File: config.mk
export PLATFORM = ihp-sg13g2
export DESIGN_NAME = seven_seg_scan_reader
export DESIGN_NICKNAME = d
export VERILOG_FILES = /design/src/rtl/seven_seg_pkg.sv /design/src/rtl/seven_seg_pattern_decode.sv /design/src/rtl/seven_seg_scan_reader.sv
export SDC_FILE = /design/constraint.sdc
export NUM_CORES = 1
export LEC_CHECK = 0
export ABC_CLOCK_PERIOD_IN_PS = 2200
export CORE_ASPECT_RATIO = 0.75
export CORE_MARGIN = 24
export CORE_UTILIZATION = 60
export CTS_CLUSTER_DIAMETER = 150
export DETAILED_ROUTE_END_ITERATION = 10
export DONT_BUFFER_PORTS = 1
export GPL_ROUTABILITY_DRIVEN = 0
export GPL_TIMING_DRIVEN = 0
export HOLD_SLACK_MARGIN = 0.12
export PLACE_DENSITY = 0.79
export SYNTH_ARGS = -nofsm -noshare
export SYNTH_HDL_FRONTEND = slang
export SYNTH_SLANG_ARGS = --single-unit
File: constraint.sdc
create_clock -name clk -period 2.2 [get_ports clk]
set_input_delay 0.11 -clock clk [delete_from_list [all_inputs] [get_ports clk]]
set_output_delay 0.11 -clock clk [all_outputs]
set_load 0.01 [all_outputs]
File: src/rtl/seven_seg_pkg.sv
// -----------------------------------------------------------------------------
// seven_seg_pkg
//   Shared definitions for the 7-segment scan reader:
//     - seg_bit_e      : bit position of each segment on the 7-bit bus
//     - SEG_PATTERNS   : canonical active-high pattern for nibbles 0..F
//     - SEG_ALT_7/9    : alternate glyphs accepted for 7 and 9
//     - state_e        : frame-assembly FSM states
// -----------------------------------------------------------------------------
package seven_seg_pkg;

    typedef enum int unsigned {
        SEG_TOP = 0,
        SEG_UR  = 1,
        SEG_LR  = 2,
        SEG_BOT = 3,
        SEG_LL  = 4,
        SEG_UL  = 5,
        SEG_MID = 6
    } seg_bit_e;

    // Index i holds the glyph for nibble value i.
    localparam logic [6:0] SEG_PATTERNS [16] = '{
        7'h3F, 7'h06, 7'h5B, 7'h4F, 7'h66, 7'h6D, 7'h7D, 7'h07,
        7'h7F, 7'h6F, 7'h77, 7'h7C, 7'h39, 7'h5E, 7'h79, 7'h71
    };

    // 7 with the upper-left serif lit, 9 without the bottom bar.
    localparam logic [6:0] SEG_ALT_7 = SEG_PATTERNS[7] | (7'b1 << SEG_UL);
    localparam logic [6:0] SEG_ALT_9 = SEG_PATTERNS[9] & ~(7'b1 << SEG_BOT);

    typedef enum logic [1:0] {
        SYNC    = 2'd0,
        COLLECT = 2'd1,
        PUBLISH = 2'd2
    } state_e;

endpackage

File: src/rtl/seven_seg_pattern_decode.sv
// -----------------------------------------------------------------------------
// seven_seg_pattern_decode
//   Combinational reverse map of an active-high 7-segment glyph to a nibble.
//   Ports:
//     pattern_i    [6:0]  active-high segment pattern
//     nibble_o     [3:0]  decoded value (0 when the pattern is not recognised)
//     pattern_ok_o        1 when pattern_i is a canonical or alternate glyph
// -----------------------------------------------------------------------------
module seven_seg_pattern_decode
    import seven_seg_pkg::*;
(
    input  logic [6:0] pattern_i,
    output logic [3:0] nibble_o,
    output logic       pattern_ok_o
);

    // NOTE: every output gets a default before the search loop so that no
    // path through the block leaves it unassigned, which would infer a latch.
    always_comb begin
        nibble_o     = 4'h0;
        pattern_ok_o = 1'b0;
        for (int i = 0; i < 16; i++) begin
            if (pattern_i == SEG_PATTERNS[i]) begin
                nibble_o     = 4'(i);
                pattern_ok_o = 1'b1;
            end
        end
        if (pattern_i == SEG_ALT_7) begin
            nibble_o     = 4'h7;
            pattern_ok_o = 1'b1;
        end
        if (pattern_i == SEG_ALT_9) begin
            nibble_o     = 4'h9;
            pattern_ok_o = 1'b1;
        end
    end

endmodule

File: src/rtl/seven_seg_scan_reader.sv
// -----------------------------------------------------------------------------
// seven_seg_scan_reader
//   Reads a time-multiplexed 7-segment bus, filters each dwell for stability,
//   decodes each digit and publishes a complete multi-digit word.
//   Parameters:
//     DIGITS          number of multiplexed digits (1..8)
//     STABLE          cycles a (seg, dig_sel) pair must hold before commit (>=2)
//     SEG_ACTIVE_LOW  1 = segment lines are active-low
//   Ports:
//     clk      the only clock
//     rst      synchronous, active-high reset
//     seg      [6:0]          segment lines
//     dig_sel  [DIGITS-1:0]   one-hot digit select, all-zero = blanking
//     value    [4*DIGITS-1:0] last complete word, nibble i from digit i
//     valid    one-cycle pulse when value is updated
//     err      one-cycle pulse on an invalid committed pattern / multi-hot select
//     busy     high while a frame is being collected
// -----------------------------------------------------------------------------
module seven_seg_scan_reader
    import seven_seg_pkg::*;
#(
    parameter int DIGITS         = 4,
    parameter int STABLE         = 3,
    parameter bit SEG_ACTIVE_LOW = 1'b0
) (
    input  logic                  clk,
    input  logic                  rst,
    input  logic [6:0]            seg,
    input  logic [DIGITS-1:0]     dig_sel,
    output logic [4*DIGITS-1:0]   value,
    output logic                  valid,
    output logic                  err,
    output logic                  busy
);

    localparam int CNT_W = $clog2(STABLE + 1);
    localparam int IDX_W = (DIGITS > 1) ? $clog2(DIGITS) : 1;

    // ---------------- input stage and stability filter ----------------
    logic [6:0]        seg_in;
    logic [6:0]        seg_q, seg_prev_q;
    logic [DIGITS-1:0] sel_q, sel_prev_q;
    logic [CNT_W-1:0]  cnt_q, cnt_d;
    logic              pair_same;
    logic              commit;

    assign seg_in    = SEG_ACTIVE_LOW ? ~seg : seg;
    assign pair_same = (seg_q == seg_prev_q) && (sel_q == sel_prev_q);

    always_comb begin
        cnt_d = cnt_q;
        if (!pair_same) begin
            cnt_d = CNT_W'(1);
        end else if (cnt_q != CNT_W'(STABLE)) begin
            cnt_d = cnt_q + CNT_W'(1);
        end
    end

    // Fires only on the step into STABLE, so a long dwell commits once.
    assign commit = pair_same && (cnt_q == CNT_W'(STABLE - 1));

    // ---------------- commit classification ----------------
    logic [3:0]       nibble;
    logic             pattern_ok;
    logic [IDX_W-1:0] dig_idx;
    logic             sel_zero, sel_onehot;
    logic             good_commit, bad_commit;

    seven_seg_pattern_decode u_decode (
        .pattern_i    (seg_q),
        .nibble_o     (nibble),
        .pattern_ok_o (pattern_ok)
    );

    always_comb begin
        dig_idx = '0;
        for (int i = 0; i < DIGITS; i++) begin
            if (sel_q[i]) begin
                dig_idx = IDX_W'(i);
            end
        end
    end

    assign sel_zero    = (sel_q == '0);
    assign sel_onehot  = $onehot(sel_q);
    assign good_commit = commit && sel_onehot && pattern_ok;
    // Blanking (all-zero select) is never an error, whatever the segments show.
    assign bad_commit  = commit && !sel_zero && !(sel_onehot && pattern_ok);

    // ---------------- frame assembly FSM ----------------
    state_e              state_q, state_d;
    logic [DIGITS-1:0]   seen_q, seen_d;
    logic [4*DIGITS-1:0] shadow_q, shadow_d;
    logic [4*DIGITS-1:0] value_q, value_d;
    logic                valid_q, valid_d;
    logic                err_q, err_d;

    always_comb begin
        state_d  = state_q;
        seen_d   = seen_q;
        shadow_d = shadow_q;
        value_d  = value_q;
        valid_d  = 1'b0;
        err_d    = 1'b0;
        unique case (state_q)
            SYNC: begin
                if (bad_commit) begin
                    err_d = 1'b1;
                end else if (good_commit && dig_idx == '0) begin
                    shadow_d[3:0] = nibble;
                    seen_d        = DIGITS'(1);
                    state_d       = (&seen_d) ? PUBLISH : COLLECT;
                end
            end
            COLLECT: begin
                if (bad_commit) begin
                    err_d   = 1'b1;
                    seen_d  = '0;
                    state_d = SYNC;
                end else if (good_commit) begin
                    shadow_d[4*int'(dig_idx) +: 4] = nibble;
                    seen_d[dig_idx]                = 1'b1;
                    if (&seen_d) begin
                        state_d = PUBLISH;
                    end
                end
            end
            PUBLISH: begin
                value_d = shadow_q;
                valid_d = 1'b1;
                seen_d  = '0;
                state_d = SYNC;
            end
            default: begin
                seen_d  = '0;
                state_d = SYNC;
            end
        endcase
    end

    // NOTE: all state here is updated with non-blocking assignments so every
    // register samples pre-edge values regardless of statement order.
    always_ff @(posedge clk) begin
        if (rst) begin
            seg_q      <= '0;
            sel_q      <= '0;
            seg_prev_q <= '0;
            sel_prev_q <= '0;
            cnt_q      <= '0;
            state_q    <= SYNC;
            seen_q     <= '0;
            // NOTE: the shadow word is a handful of flops, not a RAM, so it is
            // cleared too; a reset mid-frame must leave no stale digits behind.
            shadow_q   <= '0;
            value_q    <= '0;
            valid_q    <= 1'b0;
            err_q      <= 1'b0;
        end else begin
            seg_q      <= seg_in;
            sel_q      <= dig_sel;
            seg_prev_q <= seg_q;
            sel_prev_q <= sel_q;
            cnt_q      <= cnt_d;
            state_q    <= state_d;
            seen_q     <= seen_d;
            shadow_q   <= shadow_d;
            value_q    <= value_d;
            valid_q    <= valid_d;
            err_q      <= err_d;
        end
    end

    assign value = value_q;
    assign valid = valid_q;
    assign err   = err_q;
    assign busy  = (state_q == COLLECT);

endmodule

## Yosys cells after proc, flatten, opt, wreduce, memory -nomap -nowiden

Cells that the tools add are included.

- Multiplexer cells: 61
- Reduce and logical (&&, ||, !) cells: 23
- Div/mod/pow operators: 0
- Shift-type cells: 2
- Bitwise gates (word level): 4
- Add/sub/neg operators: 5
- Equal/unequal tests: 32
- $lt $le $gt $ge: 2
- Multipliers: 0

Operators by type and width:

| kind | number |
|---|---|
| $eq A7 B7 Y1 const B | 13 |
| $mux W4 | 18 |
| $neg A4 Y33 | 1 |
| $shift A4 B33 Y16 const A | 1 |
| $shiftx A4 B33 Y16 | 1 |
| $mux W1 | 25 |
| $eq A7 B6 Y1 const B | 3 |
| $mux W2 | 9 |
| $bwmux W16 | 1 |
| $pmux W4 S2 | 2 |
| $eq A7 B3 Y1 const B | 2 |
| $mux W3 | 4 |
| $logic_and A1 B1 Y1 | 9 |
| $ne A2 B2 Y1 const B | 4 |
| $reduce_and A4 Y1 | 2 |
| $eq A7 B7 Y1 | 1 |
| $ne A3 B1 Y1 const B | 2 |
| $reduce_and A3 Y1 | 2 |
| $reduce_or A2 Y1 | 3 |
| $reduce_and A5 Y1 | 1 |
| $add A1 B1 Y2 | 2 |
| $eq A2 B2 Y1 const B | 2 |
| $eq A4 B4 Y1 | 1 |
| $logic_not A2 Y1 | 2 |
| other kinds (14) | 18 |

- Output and inout bits: 19
- Memory bits (writable): 0
- Latch bits: 0
- Memories: 0
- Word-level logic and storage cells: 142
- Register bits: 64
- ROM bits: 0

## Longest topological paths before layout

- Depth in word-level cells: 24
- Gate-level depth with buffers: 9

## By module

Synthesis repeated with hierarchy kept, for this count alone.

- Cell total of the unflattened synthesis: 368
- Area, all modules: 6,254.1 µm²

Modules (own cells, without submodules):

| module | area an instance (µm²) | cells each | instances |
|---|---|---|---|
| seven_seg_scan_reader | 5,397.8 | 288 | 1 |
| seven_seg_pattern_decode | 856.3 | 80 | 1 |

## Worst setup path before layout

OpenSTA, ideal clock, no wires.

- Kind: register to register
- Start: register seg_q[4]
- End: register shadow_q[1]
- Setup time: 0.122 ns
- Arrival: 1.364 ns
- Stages on the path, launching flop included: 9
- Clock period less this slack: 1.486 ns
- Data required time: 2.078 ns
- Slack: 0.714 ns
- Cells stage by stage: dfrbpq_1 buf_8 xor2_1 nor4_1 nand3_1 nand2b_2 a21o_1 nor3_2 mux2_1

- Word-level cells in the longest chain between the ends: 24
- Elaborated cells between the ends (all ways): 75
- Classes of those cells: eq/ne: 23; shift: 1; mux: 41; reduce/logical: 10

Ends and longest elaborated chain:

| what | RTL line | RTL |
|---|---|---|
| start, declared | seven_seg_scan_reader.sv:41 | `logic [6:0] seg_q, seg_prev_q;` |
| start signal, assigned | seven_seg_scan_reader.sv:159 | `seg_q <= seg_in;` |
| branches (longest 24 deep; another with $eq A7 B3 Y1) | n/a |  |
| end signal, assigned | seven_seg_scan_reader.sv:166 | `shadow_q <= shadow_d;` |
| end, declared | seven_seg_scan_reader.sv:93 | `logic [4*DIGITS-1:0] shadow_q, shadow_d;` |

Parallel ways; which one is timed is not known. The select of a mux whose other input is x is not followed.
A chain may end at the register's enable or synchronous reset.

## Worst setup path after layout

- Start: register seg_q[4]
- End: register shadow_q[2]

Same word-level chain as after synthesis.

==> metrics <==
Worst R2R Path Depth=9; deepest clock path buffer count=2; Slowest-stage cell, CP=sg13g2_nor4_1; largest net degree at the start of global routing=17; final setup slack of the worst path=271 ps; delay of the slowest critical-path stage=280 ps; count of nets left with antenna violations after detail routing=0; number of global-route vias before repair=2688; Routed Metal4 length=352 um; max-fanout violation count=1; Taps Inserted=0; peak fanout along the critical path=8; final design instance area without fill=7000 um^2; count of placed standard cells in the final layout, fillers left out=461; final routed wire length divided by cell count=22.0 um; critical hold path startpoint=seg[0]; Storage cell area=3140 um^2; number of antenna violations at the first check in global routing=0; max-capacitance violation count=0; worst hold path endpoint=seg_q[0]$_SDFF_PP0_; area of the multi-input gates=2450 um^2; Setup-failing EPs final=0; synth warn=1; number of buffers inserted by port buffering=0; number of pins with negative max-slew slack in the final report=0; Diodes inserted=0; via count=2650; clk sink count=64; global-route wire length before repair=16500 um; total instance count after detailed placement=432; crit path cell chain=buf_8 > buf_1 > xor2_1 > nor4_1 > nand3_1 > nand2b_2 > a21o_1 > nor3_2 > mux2_1; placed cell area=6420 um^2; synthesis-to-finish area growth=19.7%; startpoint kind of the worst setup timing path=flip-flop; synthesized area=5850 um^2; die outline area=21600 um^2; clock skew after layout=2.55 ps; number of CTS-inserted buffers=17; floorplan core area=9030 um^2; gr ovfl total=0; final hold vios=0; Slew headroom=86.0%; routed wl Metal3=4430 um; H-tree depth=4; synth unique cells=30; Peak supply drop=6.52 mV; Fmax achieved=518 MHz; filler cell count in the final layout=384; failing checks=max-fanout violations; pre-CTS setup slack=291 ps; type of the setup path with the least slack=flip-flop to flip-flop; Pwr per Cell Area=369 nW/um^2; minimum clock period=1930 ps; detailed-route DRC error count=0; arrival time at the worst endpoint=2140 ps; fraction of final layout cells sized beyond drive strength 1=5.86%; clock root cell=sg13g2_buf_4; latest clock arrival within the worst-skew pair=320 ps; CTS tree=done; TNS Setup=0 ps; All-Layer GR Usage=6.74%; number of detailed-routing iterations run before antenna repair=4; hold crit path type=input port to flip-flop; WP data required=2410 ps; IO Pins=32; vias per std cell=5.75; final cycle utilization of the critical path=87.7%; Starting Density=64.8%; cell row count=21; mean post-synth cell area=16.5 um^2; worst reg2reg endpoint=shadow_q[2]$_SDFFE_PP0P_; leakage power of the design=165 nW; number of cells produced by synthesis=354; Fin Hold WS=246 ps; setup slack on the worst flop-to-flop path=270 ps; die width=162 um; Vert. Die Dim=134 um; run status=finished with violations; Crit Reg-Reg Startpoint=seg_q[4]$_SDFF_PP0_; sequential fraction of the synthesis area=53.6%; Routed Metal2 length=5320 um; number of design-rule violations left by the first detailed-router iteration=198; Clock transition at path regs=30 ps; routed wire length=10100 um; Hold Path Cell Cnt=2; final net count=476; most frequent cells in the layout=sg13g2_dfrbpq_1 (64), sg13g2_tiehi (64), sg13g2_nand2_1 (55); Worst-Margin Slew=352 ps; DP Wirelength=7700 um; Yosys reg bits=64; critical path capture point type=flip-flop; unrepaired setup endpoints after global routing=no
-- where the power goes --
group | total (mW) | switching (mW) | internal (mW)
clock | 0.850 | 0.304 | 0.546
sequential | 1.60 | 0.0104 | 1.59
combinational | 0.130 | 0.0737 | 0.0564
total | 2.58 | 0.389 | 2.20
-- registers in the layout (all words and copies together), names as in the netlist --
name and flops:
seen_q 4, value 16, sel_q 4, cnt_q 2, shadow_q 16, valid 1
err 1, seg_q 7, seg_prev_q 7, sel_prev_q 4, state_q 2
-- Yosys cell counts --
cell type        instances  area share, %
sg13g2_dfrbpq_1         64             54
sg13g2_nand2_1          55            6.8
sg13g2_a21oi_1          43            6.7
sg13g2_nor2b_1          35            5.4
sg13g2_nor2_1           20            2.5
sg13g2_nand2b_1         16            2.5
sg13g2_xor2_1           12            3.0
sg13g2_a22oi_1          11            2.0
sg13g2_buf_1            11            1.4
sg13g2_o21ai_1          11            1.7
sg13g2_inv_1            10           0.93
sg13g2_nand3_1          10            1.6
sg13g2_nor4_1            9            1.7
sg13g2_and2_1            8            1.2
sg13g2_nor3_1            7            1.1
sg13g2_mux2_1            5            1.6
sg13g2_buf_8             4            1.6
sg13g2_or2_1             4           0.62
sg13g2_buf_2             3           0.47
sg13g2_nand4_1           3           0.56
sg13g2_a21o_1            2           0.43
sg13g2_a221oi_1          2           0.50
sg13g2_and4_1            2           0.50
sg13g2_and3_1            1           0.22
sg13g2_nand2b_2          1           0.25
sg13g2_nand3b_1          1           0.22
sg13g2_nor3_2            1           0.28
sg13g2_nor4_2            1           0.37
sg13g2_tiehi             1           0.12
sg13g2_xnor2_1           1           0.25
-- how the worst max path moves through the flow --
stage	start	to	slack [ps]	cells past startpoint
3_3_place_gp	seg_q[4]$_SDFF_PP0_	shadow_q[1]$_SDFFE_PP0P_	480	8
6_report	seg_q[4]$_SDFF_PP0_	shadow_q[2]$_SDFFE_PP0P_	270	9
4_1_cts	seg_q[4]$_SDFF_PP0_	shadow_q[2]$_SDFFE_PP0P_	280	9
2_1_floorplan	seg_q[4]$_SDFF_PP0_	shadow_q[1]$_SDFFE_PP0P_	710	8
3_5_place_dp	seg_q[4]$_SDFF_PP0_	shadow_q[2]$_SDFFE_PP0P_	290	9
5_1_grt	seg_q[2]$_SDFF_PP0_	shadow_q[12]$_SDFFE_PP0P_	110	10
-- stage by stage --
stage	power, mW	utilization (%)
after floorplan	1.70	-
after global placement	1.72	69.8
after detailed placement	1.73	71.0
after CTS	2.59	77.6
after global routing	2.66	77.6
final	2.58	77.6
-- cell families after synthesis --
group           share of synthesized area (%)
xor+xnor                                 3.23
simple gates                             25.8
buf+inv                                  4.37
other cells                             0.124
compound gates                           11.3
flops                                    53.6
mux                                      1.55
-- repair_timing --
action / CTS / global route
setup buffers: 0 / 0
hold endpoints to repair: 24 / 0
hold buffers: 12 / 0
resized for setup: 0 / 0
-- layer usage --
metal,GRT usage (%),part of all wire (%)
Metal5,0,0.31
Metal2,17.2,52
Metal3,10.4,44
Metal4,0.105,3.5
-- critical path, delay by kind of cell, from the launching register on --
family | cells | cell delay [ps]
xor+xnor | 1 | 110
compound gates | 1 | 170
buf+inv | 2 | 260
simple gates | 4 | 860
flops | 1 | 220
mux | 1 | 200
-- layout make-up --
type / instances / area share, %
buffer: 18 / 2.88
multi-input combinational: 261 / 35.0
clock buffer: 17 / 5.60
timing repair buffer: 27 / 4.35
sequential: 64 / 44.8
inverter: 10 / 0.777
tie: 64 / 6.63
No activity file was read; power rests on OpenSTA's default activity.
